**config.mk**
```make
export PLATFORM = ihp-sg13g2
export DESIGN_NAME = sram_1rw1r_responder
export DESIGN_NICKNAME = d
export VERILOG_FILES = /design/src/rtl/sram_1rw1r_responder.sv
export SDC_FILE = /design/constraint.sdc
export NUM_CORES = 1
export LEC_CHECK = 0
export BUFFER_PORTS_ARGS = -buffer_cell sg13g2_buf_1
export CAP_MARGIN = 20
export CORE_AREA = 30 30 198 201
export CTS_CLUSTER_SIZE = 5
export DETAILED_ROUTE_END_ITERATION = 12
export DIE_AREA = 0 0 228 231
export PLACE_DENSITY_LB_ADDON = 0.3
export SYNTH_ARGS = -nofsm -noshare
export SYNTH_HDL_FRONTEND = slang
export SYNTH_SLANG_ARGS = --single-unit
```
**constraint.sdc**
```tcl
create_clock -name clk -period 1.3 [get_ports clk]
set_input_delay 0.195 -clock clk [delete_from_list [all_inputs] [get_ports clk]]
set_output_delay 0.195 -clock clk [all_outputs]
set_load 0.01 [all_outputs]
```
**src/rtl/sram_1rw1r_responder.sv**
```systemverilog
// sram_1rw1r_responder: flop-based stand-in for the 1RW+1R SRAM macro port.
//   clk, rst_n           shared clock, async active-low reset (clears memory and outputs)
//   csb0/web0/wmask0     port 0 chip select (low), write enable (low), byte write mask
//   addr0/din0/dout0     port 0 address, write data, registered read data
//   csb1/addr1/dout1     port 1 (read-only) chip select (low), address, registered read data
//   collision            registered: previous edge had a port 0 write and port 1 read of the same word
module sram_1rw1r_responder #(
   parameter int DATA_WIDTH = 8,
   parameter int ADDR_WIDTH = 4,
   parameter int DEPTH      = 16,
   parameter int NUM_WMASKS = DATA_WIDTH / 8
) (
   input  logic                  clk,
   input  logic                  rst_n,
   input  logic                  csb0,
   input  logic                  web0,
   input  logic [NUM_WMASKS-1:0] wmask0,
   input  logic [ADDR_WIDTH-1:0] addr0,
   input  logic [DATA_WIDTH-1:0] din0,
   output logic [DATA_WIDTH-1:0] dout0,
   input  logic                  csb1,
   input  logic [ADDR_WIDTH-1:0] addr1,
   output logic [DATA_WIDTH-1:0] dout1,
   output logic                  collision
);
   localparam int IW = DEPTH > 1 ? $clog2(DEPTH) : 1;
   logic [DATA_WIDTH-1:0] mem_q [DEPTH];
   logic [DATA_WIDTH-1:0] mem_d [DEPTH];
   logic [DATA_WIDTH-1:0] dout0_q, dout0_d, dout1_q, dout1_d;
   logic                  collision_q, collision_d;
   logic                  in0, in1, wr0, rd0, rd1;
   logic [IW-1:0]         idx0, idx1;
   // Range check in 32 bits so DEPTH == 2**ADDR_WIDTH does not wrap
   assign in0  = 32'(addr0) < DEPTH;
   assign in1  = 32'(addr1) < DEPTH;
   assign idx0 = IW'(addr0);
   assign idx1 = IW'(addr1);
   assign wr0  = !csb0 && !web0;
   assign rd0  = !csb0 && web0;
   assign rd1  = !csb1;
   always_comb begin
      mem_d = mem_q;
      for (int b = 0; b < NUM_WMASKS; b++)
         if (wr0 && in0 && wmask0[b]) mem_d[idx0][8*b +: 8] = din0[8*b +: 8];
   end
   // Reads see mem_q, so a same-edge port 1 read returns the pre-write word
   assign dout0_d     = rd0 ? (in0 ? mem_q[idx0] : '0) : dout0_q;
   assign dout1_d     = rd1 ? (in1 ? mem_q[idx1] : '0) : dout1_q;
   assign collision_d = wr0 && |wmask0 && rd1 && in0 && addr1 == addr0;
   always_ff @(posedge clk or negedge rst_n) begin
      if (!rst_n) begin
         mem_q       <= '{default: '0};
         dout0_q     <= '0;
         dout1_q     <= '0;
         collision_q <= 1'b0;
      end else begin
         mem_q       <= mem_d;
         dout0_q     <= dout0_d;
         dout1_q     <= dout1_d;
         collision_q <= collision_d;
      end
   end
   assign dout0     = dout0_q;
   assign dout1     = dout1_q;
   assign collision = collision_q;
endmodule

```
==> out/results.txt, run 1 <==
The worst relative slew slack came out at 83.60%. The tools report the maximum clock skew at final layout as 10.04 ps. The area of the die was 0.05267 mm2; the share of power burned in the clock network was 38.5%.

After routing the design area is 0.01648 mm2. The final reports fail on fanout limit. The tools report the pin count of the biggest net entering global routing as 17. For this run, the slowest stage of the critical path takes 270 ps.

At the pin with the least slew margin, the transition time is 411.2 ps. The top-area cell type share of the netlist area is 50.13%, and the global routing usage summed across all routing layers is 7.792%. The most frequent cell on the critical path is sg13g2_buf_1.

By startpoint and endpoint, the worst setup path is classified as in2reg. The floorplan step set the die height to 231 um. The post-route netlist has 16.64% of its cells at a drive strength greater than 1. For this block, wires on Metal2 add up to 15,590 um.

The number of resized instances in the post-cts repair step was 0; the arrival time of the worst setup path was 1310 ps. The final critical path takes up 81.93% of the cycle. The number of hold-slack violations in the final timing report came out at 0. The global placer's final weighted congestion is 0.4892, and the max-cap check violation count is 0. The element type at the critical path end was a flip-flop.

The run gives 57.82% as the final core area utilization. The latest clock arrival within the worst-skew pair is 380 ps, and the number of fill cells is 1,396. Counting I/O delays and the setup requirement, the final critical path takes 1065 ps. The required arrival time at the worst endpoint came out at 1550 ps. The standard-cell row count was 45; the layout overhead on the synthesized area was 16.27%.

The standard cell core area was 0.02850 mm2. In the routed layout, each cell is associated on average with a via count of 7.354. The cell area after placement was 0.01489 mm2. Detailed routing placed a total of 1465 um of wire on Metal4. The multiplexer share of the synthesized area was 36.01%; the netlist area before placement was 0.01417 mm2. The initial antenna violation count is 0. After layout, the design draws a total of 13,760 uW. Most frequently used cell type in the post-synthesis netlist: sg13g2_mux2_1.

Highest metal layer used by the detailed router: Metal5. sg13g2_dfrbpq_1 takes more of the synthesized area than any other cell. The analysis attributes to cell leakage a power of 0.8829 uW. In this run, synthesis produced a sequential element count of 145. The run gives 4 as the iteration count of the initial detailed-routing pass. TritonCTS built the clock tree.

The mean post-synth cell area was 25.67 um2. In this run the remaining antenna-violating nets after routing total 0. The wire-length estimate of the detail-placed layout is 22,660 um.

The run gives 50.13% as the sequential element share of the synthesized area. After synthesis, the cell types taking the most area are sg13g2_dfrbpq_1 (50%), sg13g2_mux2_1 (22%), sg13g2_mux4_1 (14%). The remaining global-route overflow came out at 0. The run finished, with violations left. The tree is rooted in a sg13g2_buf_8. The largest buffer count on any clock path was 3. Among all stages on the critical path, the largest delay is contributed by sg13g2_nor2_1. The net switching power figure was 2434 uW; the complex-gate fraction of the synthesized area was 1.865%. For this run, the post-layout net count is 730. The TritonCTS sink count is 145. Dominant combinational cell family by area after synthesis: multiplexers. For this design the ratio of total power to cell area is 835.2 mW/mm2. Floorplan die width: 228 um. The routed length per placed instance was 42.30 um.

The run gives 330 as the violation count after the first detailed-route iteration. For this run, the top clock speed supported by timing is 938.8 MHz. The count of synthesis-stage warnings from yosys was 1. For the detailed-routed wire length on Metal3, the log shows 13,410 um. The H-tree generated during clock tree synthesis spans 5 levels. The cell count after synthesis came out at 552. For this configuration, the core starts out at a cell density of 49.73%. Net switching is 17.69% of the power. The xor and xnor area share after synthesis is 0.4097%, and the clock slew seen by the registers of the worst setup and hold paths is 20 ps.

Setup repair after global routing left no endpoint under its margin. The via count of the first global-routing pass was 5,701. The worst setup path is launched from an input port. In the synthesized netlist the dominant register cell turns out to be sg13g2_dfrbpq_1. The worst hold path belongs to the class in2reg. Buffers inserted during clock tree synthesis total 49. The run gives 0 as the well-tap cell count. The run gives 1 as the number of max-fanout violations in the final report.

Summing over every cut layer, the via total after detailed routing is 5,302. Setup violations remaining at the end of the flow were counted as 0. The share of synthesized cell area in and, or, nand and nor gates is 5.775%. The final layout contains routed wiring with a total length of 30,500 um. The number of different library cells used by synthesis comes to 26. The signal on the critical path passes through buf_1 > buf_8 > buf_1 > nand2b_1 > nor2_1 > buf_2 > mux2_1. Of all nets on the critical path, the largest fanout is 8. IR analysis of the VDD net gives a maximum drop of 8249 uV.

The wire length of the first global-routing pass is 45,630 um. The number of buffer cells added on primary ports works out to 38. For this run, design rule violations remaining after detail routing come to 0. The tools report the count of hold-fix buffers inserted at cts as 0.

Sequential cells account for 52.0% of the total power. Cell internal power was estimated by the tool at 11,330 uW. The commonest cells after synthesis are sg13g2_mux2_1 (172), sg13g2_dfrbpq_1 (145), sg13g2_mux4_1 (52). The number of setup buffers added after CTS is 0.

The tools report the number of max-slew violations in the final report as 0. 39 I/O pins were placed. For the share of total power in combinational logic, the log shows 9.5%. The total nets after synthesis was 574; the diode insertion count for antenna repair was 0.
## kinds of logic after synthesis
| kind of cell | after synthesis |
|---|---|
| buffers and inverters | 65 |
| AO/OA/AOI/OAI | 26 |
| flip-flops | 145 |
| XOR/XNOR | 4 |
| AND/OR/NAND/NOR | 88 |
| multiplexers | 224 |
## per-layer routing
layer / vias up / global-route usage, %
Metal1: 2560 / -
Metal2: 2582 / 19.26
Metal3: 158 / 12.37
Metal4: 2 / 0.2126
Metal5: - / 0
## final cells by class
class / instances / area, um2 / area share, %
Timing Repair Buffer: 168 / 1533 / 9.305
Sequential cell: 145 / 7103 / 43.11
Multi-Input combinational cell: 342 / 6243 / 37.89
Clock inverter: 15 / 81.65 / 0.4955
Inverter: 2 / 10.89 / 0.06607
Clock buffer: 49 / 1504 / 9.129
## path summary, 6_finish.rpt
check / startpoint / endpoint / slack [ps] / cells after the start
setup / recovery: addr0[0] / mem_q[81]$_DFFE_PN0P_ / 230 / 7
min in group asynchronous: rst_n / mem_q[76]$_DFFE_PN0P_ / 430 / 2
setup reg to reg: mem_q[12]$_DFFE_PN0P_ / dout0[4]$_DFFE_PN0P_ / 420 / 4
hold reg to reg: dout1[6]$_DFFE_PN0N_ / dout1[6]$_DFFE_PN0N_ / 290 / 2
max in group asynchronous: rst_n / mem_q[113]$_DFFE_PN0P_ / 480 / 4
hold / removal: din0[1] / mem_q[25]$_DFFE_PN0P_ / 60 / 2
## power by group through the flow
stage	clock (uW)	sequential (uW)	combinational [uW]
global route	5550	7210	1400
floorplan	0	7100	948
global placement	0	7190	1280
CTS	5320	7160	1310
detailed placement	0	7200	1300
finish	5300	7160	1300
## through the flow
| step | hold slack [ps] | std cells | setup TNS [ps] | worst slack (ps) |
|---|---|---|---|---|
| finish | 58.10 | 721 | 0 | 234.8 |
| global route | 38.00 | 721 | 0 | 196.2 |
| CTS | 40.93 | 721 | 0 | 298.2 |
| detailed placement | 289.5 | 657 | -362.9 | -85.17 |
| global placement | 279.9 | 656 | -312.4 | -75.80 |
| floorplan | 292.0 | 552 | 0 | 225.0 |
## layout by cell type, fill, tap and decap left out, drive strengths merged, types with 5 or more instances in the layout
cell type	instances
buf	217
nand3	24
nand2	13
mux4	52
nand4	8
nor2b	8
a22oi	16
o21ai	8
mux2	172
dfrbpq	145
nor2	16
inv	17
nand2b	10
nor3	5
## sequential cells by signal (all words and copies together), names as in the netlist
name / count
dout0: 8
collision: 1
dout1: 8
mem_q: 128
## worst max-delay path, delay by kind of cell
kind          cells  cell delay, ps
buf+inv           4             520
mux               1             190
simple gates      2             400
No activity file was read; power rests on OpenSTA's default activity.
==> run 2, diff against run 1 <==
Clock period 1.3 ns to 0.9 ns, I/O delays scaled along.
==> out/results.txt, run 2 (synthesis results as in run 1) <==
For the total leakage power, the log shows 0.8382 uW (-5.1%). The worst relative slew slack is 87.15% (+3.5 points), and the number of buffer cells added on primary ports is 38 (unchanged). The tools report the number of fill cells as 1,342 (-3.9%). The average vias per placed instance works out to 7.124 (-3.1%). The start-to-end type of the worst setup path was reg2reg. The run gives 380 ps (about the same) as the latest clock arrival within the worst-skew pair. The launch instance of the worst min-delay path was din0[0].

The logs give 0 (unchanged) for the number of design rule violations left after detail routing and 3 (+3) for the final count of negative-setup-slack endpoints. The post-route setup TNS came out at -79.99 ps (-79.99 ps). After layout, the minimum clock period comes to 932.9 ps. Most common cell after layout, fill and taps aside: sg13g2_mux2_1.

The effective utilization at floorplan was 49.73% (unchanged); the number of hold-slack violations in the final timing report was 0 (unchanged). The standard-cell row count was 45 (unchanged); the routed length per placed instance was 40.07 um (-5.3%). Actual transition at the worst max-transition pin: 322.2 ps (-88.97 ps). The fraction of layout instances using a drive strength above 1 was 21.00% (+4.4 points). The standard cell core area came out at 0.02850 mm2 (unchanged). The flow ran to the end, but the final reports show violations. The top-level port count is 39 (unchanged). The delay contributed by the slowest stage of the critical path is 210 ps (-60 ps). mem_q holds more flip-flops than any other register. The run gives 5,993 (+5.1%) as the via count of the first global-routing pass. For the pin count of the biggest net entering global routing, the log shows 17 (unchanged). For the number of vias after detailed routing, the log shows 5,564 (+4.9%).

The number of max-fanout violations in the final report was 1 (unchanged); the maximum clock frequency was 1072 MHz. The worst setup path is captured at a flip-flop. The critical path's slowest cell is sg13g2_o21ai_1. Setup repair after global routing could not meet its margin everywhere. The clock slew seen by the registers of the worst setup and hold paths is 30 ps (about the same), and the remaining global-route overflow is 0 (unchanged). The post-layout net count is 790 (+8.2%). The sum of buffers and inverters on the critical path works out to 0 (-4). Final core area utilization: 61.53% (+3.7 points).

The required arrival time at the worst endpoint was 1150 ps (-400 ps). The tightest min-delay check is of the in2reg type. The TritonCTS sink count is 145 (unchanged), and the arrival time of the worst setup path is 1180 ps (-130 ps). The power density over the cells is 1148 mW/mm2 (+37%).

Dividing the final minimum period by the clock period gives 103.7%. The maximum clock skew at final layout came out at 10.32 ps (+0.2845 ps). The worst setup path is launched from a flip-flop.

The largest voltage drop on the vdd net was 14,060 uV (+70%). The checks that failed: fanout limit, setup timing. The run gives 0 (unchanged) as the diode insertion count for antenna repair. The startpoint identified for the worst register-to-register timing path is mem_q[96]$_DFFE_PN0P_. Well-tap cell count: 0 (unchanged). The count of antenna-violating nets left after detailed routing was 0 (unchanged); the minimum setup slack in the final design was -32.86 ps (-267.7 ps). For the initial antenna violation count, the log shows 0 (unchanged).

The iteration count of the initial detailed-routing pass is 4 (unchanged), and the largest buffer count on any clock path is 3 (unchanged). The floorplan die width was 228 um (unchanged). In the layout the commonest cells are sg13g2_mux2_1 (172), sg13g2_dfrbpq_1 (136), sg13g2_buf_1 (129).

The flip-flop count of the largest register after layout works out to 128 (unchanged). The number of H-tree branching levels is 5 (unchanged). The logs give 0 (unchanged) for the max-cap check violation count and 0 (unchanged) for the number of max-slew violations in the final report.

The global placer's final weighted congestion is 0.4761 (-2.7%), and the overall die height is 231 um (unchanged). The number of buffers added by the clock tree synthesis step is 49 (unchanged), and the HPWL after detailed placement is 23,300 um (+2.8%). The largest fanout on the critical path is 2 (-6), and the layout overhead on the synthesized area is 23.73%.

The tools report the wire length of the first global-routing pass as 46,660 um (+2.2%). The signal on the critical path passes through mux4_1 > mux2_1 > o21ai_1 > o21ai_1. The run gives 282 (-15%) as the violation count after the first detailed-route iteration. TritonCTS built the clock tree. The most frequent cell on the critical path was sg13g2_o21ai_1.

The global routing usage summed across all routing layers came out at 7.934% (+0.14 points). The overall routed net length was 31,290 um (+2.6%); the area of the die was 0.05267 mm2 (unchanged). The most critical setup path has its startpoint at mem_q[96]$_DFFE_PN0P_. The cell family contributing the most delay on the critical path is multiplexers. The root buffer cell chosen for the clock tree is sg13g2_buf_8.
-- run 2: worst paths after layout --
check	cells past startpoint	endpoint	slack [ps]
max in group asynchronous	5	mem_q[65]$_DFFE_PN0P_	310
worst max register to register	4	dout1[0]$_DFFE_PN0N_	-30
min in group asynchronous	3	mem_q[44]$_DFFE_PN0P_	130
worst max-delay path	4	dout1[0]$_DFFE_PN0N_	-30
worst min register to register	2	dout1[0]$_DFFE_PN0N_	290
worst min-delay path	2	mem_q[88]$_DFFE_PN0P_	7
-- run 2: repair_timing --
item | CTS | global route
resized for setup | 2 | 14
pin swaps | 3 | 3
setup buffers | 0 | 3
hold endpoints to repair | 5 | 0
hold buffers | 4 | 0
endpoints found under the setup margin | 4 | 13
cloned | 0 | 0
-- run 2: stage by stage --
step	hold slack (ps)	instance area (um2)	std cells	total power (uW)	setup WS, ps
after floorplan	232.0	14430	552	11670	-38.39
after global placement	279.4	15810	709	12360	-311.6
after detailed placement	282.0	15820	710	12430	-338.7
after CTS	0.8524	17480	778	20100	-16.44
after global routing	3.234	17530	781	20670	-69.66
final	7.057	17530	781	20130	-32.86
-- run 2: power breakdown --
part           switching, uW  internal, uW
registers                424          9900
clock network           2390          5320
logic                    796          1300
total                   3610         16500
-- run 2: per-layer routing --
metal   GRT usage [%]  wire [um]  vias to the layer above
Metal4         0.2044       1055                        2
Metal1              -          -                     2690
Metal5              0         20                        -
Metal2          19.58      16580                     2729
Metal3          12.63      13640                      143
-- run 2: area by class of cell --
| class | instances | area, um2 | area share (%) |
|---|---|---|---|
| Inverter | 2 | 10.89 | 0.06209 |
| Clock inverter | 15 | 81.65 | 0.4657 |
| Clock buffer | 49 | 1504 | 8.579 |
| Sequential cell | 145 | 7120 | 40.61 |
| Multi-Input combinational cell | 342 | 6247 | 35.63 |
| Timing Repair Buffer | 228 | 2569 | 14.65 |
